<file path="src/rtl/peristaltic_pump_ctrl.sv">
// Six-phase pneumatic sequencer for a three-valve peristaltic pump and a three-way source mux.
// Optional abort input is compiled in when PUMP_ABORT_EN is defined.
module peristaltic_pump_ctrl #(
    parameter int unsigned CNT_W    = 16,
    parameter int unsigned STROKE_W = 8
) (
    input  logic                clk,
    input  logic                rst,
    input  logic                start,
    input  logic                stop,
    input  logic                dir,
    input  logic [CNT_W-1:0]    phase_ticks,
    input  logic [STROKE_W-1:0] strokes,
    input  logic [1:0]          src_sel,
`ifdef PUMP_ABORT_EN
    input  logic                abort,
`endif
    output logic                busy,
    output logic                done,
    output logic                err,
    output logic                pump1,
    output logic                pump2,
    output logic                pump3,
    output logic                sa,
    output logic                sb,
    output logic                sc,
    output logic [STROKE_W-1:0] stroke_cnt
);

    typedef enum logic [1:0] {StIdle, StSettle, StRun, StFinish} state_e;

    state_e              state_q, state_d;
    logic [CNT_W-1:0]    timer_q, timer_d;
    logic [CNT_W-1:0]    t_q, t_d;
    logic [CNT_W-1:0]    t_new;
    logic [2:0]          phase_q, phase_d;
    logic [STROKE_W-1:0] cnt_q, cnt_d, cnt_inc;
    logic [STROKE_W-1:0] n_q, n_d;
    logic                dir_q, dir_d;
    logic [1:0]          sel_q, sel_d;
    logic                stop_q, stop_d;
    logic                done_q, done_d;
    logic                err_q, err_d;
    logic                busy_q, busy_d;
    logic [2:0]          pump_q, pump_d;
    logic [2:0]          mux_q, mux_d;
    logic                stop_req, last_phase;
    logic [2:0]          phase_nxt;

    // Pump pattern as {pump1, pump2, pump3}; adjacent phases differ in exactly one line.
    function automatic logic [2:0] phase_pattern(input logic [2:0] ph);
        unique case (ph)
            3'd0:    phase_pattern = 3'b101;
            3'd1:    phase_pattern = 3'b100;
            3'd2:    phase_pattern = 3'b110;
            3'd3:    phase_pattern = 3'b010;
            3'd4:    phase_pattern = 3'b011;
            3'd5:    phase_pattern = 3'b001;
            default: phase_pattern = 3'b111;
        endcase
    endfunction

    always_ff @(posedge clk or posedge rst) begin
        if (rst) begin
            state_q <= StIdle;
            timer_q <= '0;
            t_q     <= CNT_W'(1);
            phase_q <= 3'd0;
            cnt_q   <= '0;
            n_q     <= '0;
            dir_q   <= 1'b0;
            sel_q   <= 2'd0;
            stop_q  <= 1'b0;
            done_q  <= 1'b0;
            err_q   <= 1'b0;
            busy_q  <= 1'b0;
            pump_q  <= 3'b111;
            mux_q   <= 3'b000;
        end else begin
            state_q <= state_d;
            timer_q <= timer_d;
            t_q     <= t_d;
            phase_q <= phase_d;
            cnt_q   <= cnt_d;
            n_q     <= n_d;
            dir_q   <= dir_d;
            sel_q   <= sel_d;
            stop_q  <= stop_d;
            done_q  <= done_d;
            err_q   <= err_d;
            busy_q  <= busy_d;
            pump_q  <= pump_d;
            mux_q   <= mux_d;
        end
    end

    always_comb begin
        state_d    = state_q;
        timer_d    = timer_q;
        t_d        = t_q;
        phase_d    = phase_q;
        cnt_d      = cnt_q;
        n_d        = n_q;
        dir_d      = dir_q;
        sel_d      = sel_q;
        stop_d     = stop_q;
        done_d     = 1'b0;
        err_d      = 1'b0;
        t_new      = (phase_ticks == '0) ? CNT_W'(1) : phase_ticks;
        stop_req   = stop_q | stop;
        last_phase = dir_q ? (phase_q == 3'd0) : (phase_q == 3'd5);
        cnt_inc    = cnt_q + STROKE_W'(1);
        if (dir_q) phase_nxt = (phase_q == 3'd0) ? 3'd5 : phase_q - 3'd1;
        else       phase_nxt = (phase_q == 3'd5) ? 3'd0 : phase_q + 3'd1;

        unique case (state_q)
            StIdle: begin
                if (start) begin
                    if (src_sel == 2'd3) begin
                        err_d = 1'b1;
                    end else begin
                        state_d = StSettle;
                        t_d     = t_new;
                        timer_d = t_new - CNT_W'(1);
                        n_d     = strokes;
                        dir_d   = dir;
                        sel_d   = src_sel;
                        cnt_d   = '0;
                        stop_d  = 1'b0;
                    end
                end
            end
            StSettle: begin
                if (stop) stop_d = 1'b1;
                if (timer_q == '0) begin
                    timer_d = t_q - CNT_W'(1);
                    if (stop_req) begin
                        state_d = StFinish;
                        stop_d  = 1'b0;
                    end else begin
                        state_d = StRun;
                        phase_d = dir_q ? 3'd5 : 3'd0;
                    end
                end else begin
                    timer_d = timer_q - CNT_W'(1);
                end
            end
            StRun: begin
                if (stop) stop_d = 1'b1;
                if (timer_q == '0) begin
                    timer_d = t_q - CNT_W'(1);
                    if (last_phase) cnt_d = cnt_inc;
                    // A pending stop only ends the run at a phase boundary; partial strokes are not counted.
                    if (stop_req || (last_phase && n_q != '0 && cnt_inc == n_q)) begin
                        state_d = StFinish;
                        stop_d  = 1'b0;
                    end else begin
                        phase_d = phase_nxt;
                    end
                end else begin
                    timer_d = timer_q - CNT_W'(1);
                end
            end
            StFinish: begin
                if (timer_q == '0) begin
                    state_d = StIdle;
                    done_d  = 1'b1;
                end else begin
                    timer_d = timer_q - CNT_W'(1);
                end
            end
        endcase

`ifdef PUMP_ABORT_EN
        if (abort && state_q != StIdle) begin
            state_d = StIdle;
            timer_d = '0;
            cnt_d   = cnt_q;
            stop_d  = 1'b0;
            done_d  = 1'b0;
            err_d   = 1'b1;
        end
`endif
    end

    // Registered outputs are derived from the next state so they change on the entering edge.
    always_comb begin
        pump_d = 3'b111;
        mux_d  = 3'b000;
        busy_d = (state_d != StIdle);
        if (state_d == StRun) pump_d = phase_pattern(phase_d);
        if (state_d != StIdle) begin
            unique case (sel_d)
                2'd0:    mux_d = 3'b100;
                2'd1:    mux_d = 3'b010;
                2'd2:    mux_d = 3'b001;
                default: mux_d = 3'b000;
            endcase
        end
    end

    assign busy       = busy_q;
    assign done       = done_q;
    assign err        = err_q;
    assign pump1      = pump_q[2];
    assign pump2      = pump_q[1];
    assign pump3      = pump_q[0];
    assign sa         = mux_q[2];
    assign sb         = mux_q[1];
    assign sc         = mux_q[0];
    assign stroke_cnt = cnt_q;

endmodule

</file>
<file path="config.mk">
export PLATFORM = ihp-sg13g2
export DESIGN_NAME = peristaltic_pump_ctrl
export DESIGN_NICKNAME = d
export VERILOG_FILES = /design/src/rtl/peristaltic_pump_ctrl.sv
export SDC_FILE = /design/constraint.sdc
export NUM_CORES = 1
export LEC_CHECK = 0
export ABC_CLOCK_PERIOD_IN_PS = 1900
export BUFFER_PORTS_ARGS = -buffer_cell sg13g2_buf_1
export CORE_UTILIZATION = 27
export DETAILED_ROUTE_END_ITERATION = 6
export HOLD_SLACK_MARGIN = 0.06
export MAX_ROUTING_LAYER = Metal4
export PLACE_DENSITY_LB_ADDON = 0.2
export SYNTH_ARGS = -nofsm -noshare
export SYNTH_HDL_FRONTEND = slang
export SYNTH_SLANG_ARGS = --single-unit
</file>
<file path="constraint.sdc">
create_clock -name clk -period 1.9 [get_ports clk]
set_input_delay 0.19 -clock clk [delete_from_list [all_inputs] [get_ports clk]]
set_output_delay 0.19 -clock clk [all_outputs]
set_load 0.02 [all_outputs]
</file>
==> qor.yml, run 1 <==
outcome:
  failed_checks: "fanout limit"
  status: "complete, but fails checks"
sta:
  clock.fmax_mhz: 561
  fin_ws_ps: 117
  drv_fanout: 1
  slew_headroom_pct: 86.9
  tightest_slew_ps: 329
  timing.final.crit_share_pct: 93.9
  finalSetupViolCount: 0
  drv_slew: 0
  clock_skew_ps: 3.87
  fin_crit_ps: 1780
  final.setup.tns_ps: 0
  final_hold_viol_count: 0
  rsz0062_at_grt: "false"
global_route:
  grt-busiest-layer: "Metal2"
  grt_pass1_wl_mm: 25.0
  antenna_found_initial: 0
  track_usage_pct: 7.63
  metal2_usage_pct: 12.9
  grt_remaining_overflow: 0
  metal4_usage_pct: 0.0553
  grt_pass1_vias: 3882
  metal3_usage_pct: 9.44
  grt_max_degree: 17
clock_tree:
  cts_resized: 0
  htreeDepth: 4
  cts_buffer_depth: 2
  clk_latency_ps: 300
  cts_tree: "done"
  path_clk_slew_ps: 30
  cts.sinks: 66
  root_buffer: "buf_8"
  cts_buffers: 17
synthesis:
  ys_seq_elements: 66
  syn_area_sq_um: 7440
  synthCells: 481
  synth_nets: 512
  synth_warnings: 1
  ys_seq_area_share_pct: 43.5
  ys_types: 34
  avgSynthCellArea_sq_um: 15.5
detailed_routing:
  wl_per_cell_microns: 27.8
  ant_nets: 0
  first_pass_iters: 4
  vias: 3636
  drc_errors: 0
  viasPerCell: 6.30
  drt_wl_total_mm: 16.0
  first_iter_violations: 178
die:
  nWellTaps: 0
  core_area_sq_um: 26900
  initial_utilization_pct: 27.6
  rows: 43
  ios: 48
  die_y_microns: 201
  dieArea_sq_um: 40400
  fp.dieW_microns: 201
min_path:
  hold_depth: 2
  hold_path_class: "in -> reg"
critical_path:
  cp_max_fo: 8
  crit_path_top_delay_cell: "and4_1"
  critical_path_class: "reg -> reg"
  start_kind: "flop"
  critPathArrivalTime_ps: 1960
  path_cells: "nor4_2 -> and4_1 -> and2_2 -> nand3_1 -> nor3_2 -> a22oi_1 -> o21ai_1 -> mux2_1"
  r2r_cells: 8
  cp-end-kind: "flop"
  crit_path_max_incr_delay_ps: 300
  worst_ep_required_time_ps: 2080
layout:
  final_nets: 596
  instances_no_fill: 577
  area_delta_synth_final_pct: 17.7
  mostFrequentLayoutCell: "buf_1"
  antenna_cells: 0
  fillerInstances: 1800
  final_cell_mix: "88 x buf_1, 66 x dfrbpq_1, 60 x o21ai_1, 42 x nand2_1, 39 x inv_1"
  finalCoreUtilization_pct: 32.5
  drive_gt1_share_pct: 5.89
power:
  p_leak_uw: 1.18
  ir_drop_uv: 8040
  design_power_total_uw: 5800
  powerDensity_nw_per_um2: 662
place:
  io_buffers: 47
  dp_cells: 539
  dp_hpwl_mm: 12.7
  gp_congestion: 0.586
  dp_slack_ps: 139
flow_run:
  maxCapViolCount: 0
what timing repair did:
action,in CTS,in global routing
endpoints found under the setup margin,0,1
hold buffers,2,3
hold endpoints to repair,2,3
setup buffers,0,2
synthesized netlist by cell type:
master	number	area share (%)
nand4_1	7	1.0
and3_1	3	0.51
nor2b_1	6	0.73
xnor2_1	14	2.7
or4_1	1	0.20
inv_1	25	1.8
nor4_2	4	1.2
nand3b_1	8	1.4
buf_8	2	0.63
nand2b_1	14	1.7
nand3_1	18	2.2
a221oi_1	9	1.8
a21oi_2	1	0.20
mux2_1	28	6.8
o21ai_1	60	7.3
a22oi_1	11	1.6
nand2_1	42	4.1
and4_1	3	0.59
and2_1	6	0.73
dfrbpq_1	66	43
nor4_1	12	1.8
nor2_2	3	0.44
a21o_1	7	1.2
nor3_2	2	0.44
or3_1	3	0.51
nor3_1	20	2.4
a21oi_1	21	2.6
nor2_1	33	3.2
nand2_2	1	0.15
or2_1	7	0.85
xor2_1	12	2.3
and2_2	1	0.15
buf_1	23	2.2
buf_2	8	0.98
per-stage QoR:
stage | area, sq um | hold WS (ps)
after floorplan | 7440 | 270
after global routing | 8750 | 63.0
after detailed placement | 7810 | 291
final | 8750 | 83.1
after CTS | 8670 | 61.9
after global placement | 7810 | 284
power breakdown:
part / total, uW / internal [uW] / switching [uW]
combinational: 1070 / 513 / 560
sequential: 2900 / 2580 / 326
clock: 1820 / 1280 / 537
total: 5800 / 4370 / 1420
cells by family (layout without fill, tap and decap cells):
| logic type | count (synthesis) | in the layout | synth area share (%) |
|---|---|---|---|
| and+or+nand+nor | 194 | 194 | 24.3 |
| AOI/OAI and AO/OA | 109 | 109 | 14.6 |
| DFF | 66 | 66 | 43.5 |
| buffers and inverters | 58 | 154 | 5.69 |
| muxes | 28 | 28 | 6.83 |
| xor gates and xnor gates | 26 | 26 | 5.08 |
critical path, delay by kind of cell (launching register included):
family	cells	cell delay, ps
simple gates	5	970
flops	1	220
compound gates	2	270
mux	1	200
registers in the layout, summed over array words and instances (netlist names), 3 cells and up:
register	cells
mux_q	3
n_q	8
phase_q	3
pump_q	3
stroke_cnt	8
t_q	16
timer_q	16
path summary, 6_finish.rpt:
check	start	endpoint	slack, ps
worst max-delay path	timer_q[0]	pump_q[2]	120
worst min-delay path	strokes[3]	n_q[3]	80
worst max register to register	timer_q[0]	pump_q[2]	120
worst min register to register	timer_q[9]	timer_q[9]	300
max in group asynchronous	rst	stop_q	1200
min in group asynchronous	rst	pump_q[0]	160
layout make-up:
class / instances / area, sq um / area share [%]
clock buffer: 17 / 749 / 8.56
clock inverter: 14 / 76.2 / 0.870
inverter: 25 / 136 / 1.55
multi-input combinational: 357 / 3780 / 43.2
sequential: 66 / 3230 / 36.9
timing repair buffer: 98 / 780 / 8.91
metal layers:
layer | wire, microns | share of wire, % | vias up
Metal1 | - | - | 1916
Metal2 | 8210 | 51 | 1679
Metal3 | 7600 | 47 | 41
Metal4 | 215 | 1.3 | 0
Metal5 | 0 | 0 | -
Note: power is estimated with default switching activity, not from simulation.
==> run 2: changes to the inputs <==
Settings changed: CORE_UTILIZATION 27 to 40.
==> qor.yml, run 2 (synthesis gave the netlist of run 1 again) <==
sta:
  final.setup.tns_ps: 0  # unchanged
  final_hold_viol_count: 0  # unchanged
  clock_skew_ps: 10.7  # +6.88 ps
  timing.final.crit_share_pct: 92.7  # -1.2 points
  tightest_slew_ps: 318  # -11.5 ps
  hold_slack_ps: 74.0  # -9.18 ps
  clock.fmax_mhz: 568  # +1.3%
  slew_headroom_pct: 87.3  # +0.46 points
  rsz0062_at_grt: "false"
  finalSetupViolCount: 0  # unchanged
  fin_crit_ps: 1760  # -23.0 ps
  drv_slew: 0  # unchanged
  drv_fanout: 1  # unchanged
  fin_ws_ps: 140  # +23.0 ps
critical_path:
  path_cells: "nor4_2 -> and4_1 -> and2_2 -> nand3_1 -> a21o_1 -> a21oi_2 -> o21ai_1 -> a221oi_1"
  worst_ep_required_time_ps: 2080  # about the same
  rr_endpoint: "pump_q[1]"
  critPathArrivalTime_ps: 1940  # -20 ps
  ff2ff_setup_slack_ps: 140  # +20 ps
  path_buf_inv: 0  # unchanged
  cp.depth: 8  # unchanged
  crit_path_top_delay_cell: "and4_1"
  r2r_cells: 8  # unchanged
  crit_path_max_incr_delay_ps: 270  # -30 ps
  critical_path_class: "reg -> reg"
  cp-end-kind: "flop"
  r2r-start: "timer_q[4]"
  start_kind: "flop"
  cp_top_family: "simple AND/OR/NAND/NOR gates"
  cp_max_fo: 7  # -1
power:
  powerDensity_nw_per_um2: 590  # -11%
  power_frac_comb_pct: 21.2  # +2.7 points
  p_clk_share_pct: 21.3  # -10 points
  pwr-share-seq_pct: 57.5  # +7.4 points
  ir_drop_uv: 6830  # -15%
  switching_power_uw: 1310  # -8.0%
  p_leak_uw: 0.627  # -47%
  internal_power_uw: 3750  # -14%
  switching_share_pct: 25.9  # +1.3 points
layout:
  fillerInstances: 1096  # -39%
  drive_gt1_share_pct: 5.96  # +0.070 points
  area_delta_synth_final_pct: 15.3
  final_nets: 606  # +1.7%
  antenna_cells: 0  # unchanged
  seq_area_sq_um: 3230  # unchanged
  finalCoreUtilization_pct: 47.7  # +15 points
  mostFrequentLayoutCell: "buf_1"
  largestRegisters: "t_q x16, timer_q x16"
  final_cell_mix: "84 x buf_1, 66 x dfrbpq_1, 60 x o21ai_1, 42 x nand2_1, 39 x inv_1"
  design_area_sq_um: 8570  # -2.1%
  multi_input_area_sq_um: 3780  # unchanged
place:
  placed_area_sq_um: 7800  # -0.23%
  gp_congestion: 0.597  # +1.8%
  io_buffers: 47  # unchanged
  dp_slack_ps: 183  # +43.8 ps
  dp_hpwl_mm: 11.4  # -10%
clock_tree:
  cts.sinks: 66  # unchanged
  cts_buffers: 17  # unchanged
  root_buffer: "buf_4"
  clk_latency_ps: 340  # +40 ps
  cts_resized: 0  # unchanged
  cts_buffer_depth: 2  # unchanged
  path_clk_slew_ps: 30  # about the same
  htreeDepth: 4  # unchanged
  cts_tree: "done"
outcome:
  failed_checks: "fanout limit"
  status: "complete, but fails checks"
die:
  fp.dieW_microns: 171  # -15%
  ios: 48  # unchanged
  core_area_sq_um: 18000  # -33%
  rows: 35  # -19%
  die_y_microns: 171  # -15%
  nWellTaps: 0  # unchanged
  initial_utilization_pct: 41.4  # +14 points
  dieArea_sq_um: 29400  # -27%
detailed_routing:
  wl_per_cell_microns: 25.8  # -7.2%
  wl_metal2_mm: 8.12  # -1.1%
  drc_errors: 0  # unchanged
  first_iter_violations: 177  # -0.56%
  viasPerCell: 6.32  # +0.35%
  ant_nets: 0  # unchanged
  dr_wl_metal3_mm: 6.78  # -11%
  drt_wl_total_mm: 15.1  # -5.6%
  vias: 3712  # +2.1%
  first_pass_iters: 4  # unchanged
  metal4_length_microns: 234  # +8.8%
global_route:
  grt_max_degree: 17  # unchanged
  track_usage_pct: 10.0  # +2.4 points
  grt_pass1_vias: 3845  # -0.95%
  grt_pass1_wl_mm: 24.2  # -3.4%
  antenna_found_initial: 0  # unchanged
  grt_remaining_overflow: 0  # unchanged
min_path:
  min_from: "phase_ticks[8]"
  hold_path_class: "in -> reg"
  hold_depth: 3  # +1
  holdPathEnd: "t_q[8]"
flow_run:
  maxCapViolCount: 0  # unchanged
-- run 2: cell count changes in the layout (fill, tap and decap cells not counted) --
cell,change
buf_16,-16
buf_8,+14
dlygate4sd3_1,+13
buf_1,-4
buf_2,+2
buf_4,+1
-- run 2: worst reg2reg max path, delay by kind of cell, from the launching register on --
family             cells  stage delay, ps
DFF                    1             200
and+or+nand+nor        4             800
AOI/OAI and AO/OA      4             590
-- run 2: power groups by stage --
| stage | Sequential (uW) | Clock [uW] | Combinational (uW) |
|---|---|---|---|
| floorplan | 2840 | 0 | 808 |
| global placement | 2910 | 0 | 1040 |
| detailed placement | 2920 | 0 | 1040 |
| CTS | 2910 | 1100 | 1060 |
| global route | 2960 | 1170 | 1200 |
| finish | 2910 | 1080 | 1070 |
-- run 2: routing by layer --
| layer | up-vias | share of wire [%] | global-route usage, % |
|---|---|---|---|
| Metal1 | 1941 | - | - |
| Metal2 | 1727 | 54 | 17.7 |
| Metal3 | 44 | 45 | 11.7 |
| Metal4 | 0 | 1.5 | 0 |
| Metal5 | - | 0 | - |
-- run 2: how the worst max path moves through the flow --
stage / to / start / slack (ps)
global route: timer_q[1] / timer_q[4] / 3
CTS: pump_q[1] / stroke_cnt[4] / 120
global placement: pump_q[2] / stop / 210
floorplan: pump_q[2] / timer_q[0] / 340
finish: pump_q[1] / timer_q[4] / 140
detailed placement: pump_q[2] / stop / 180
-- run 2: area by class of cell --
type | instances | area share [%]
multi-input cells | 357 | 44.1
flip-flops and latches | 66 | 37.7
repair buffers | 108 | 11.2
clock buffers | 17 | 4.57
inverters | 25 | 1.59
clock inverters | 14 | 0.889
-- run 2: what timing repair did --
item | in CTS | in global routing
setup endpoints to repair | 0 | 2
endpoints found under the hold margin | 11 | 5
setup buffers | 0 | 2
hold buffers | 13 | 5
-- run 2: metrics by stage --
| step | cells | total power (uW) |
|---|---|---|
| floorplan | 481 | 3650 |
| global placement | 536 | 3940 |
| detailed placement | 536 | 3960 |
| CTS | 580 | 5070 |
| global route | 587 | 5330 |
| finish | 587 | 5060 |
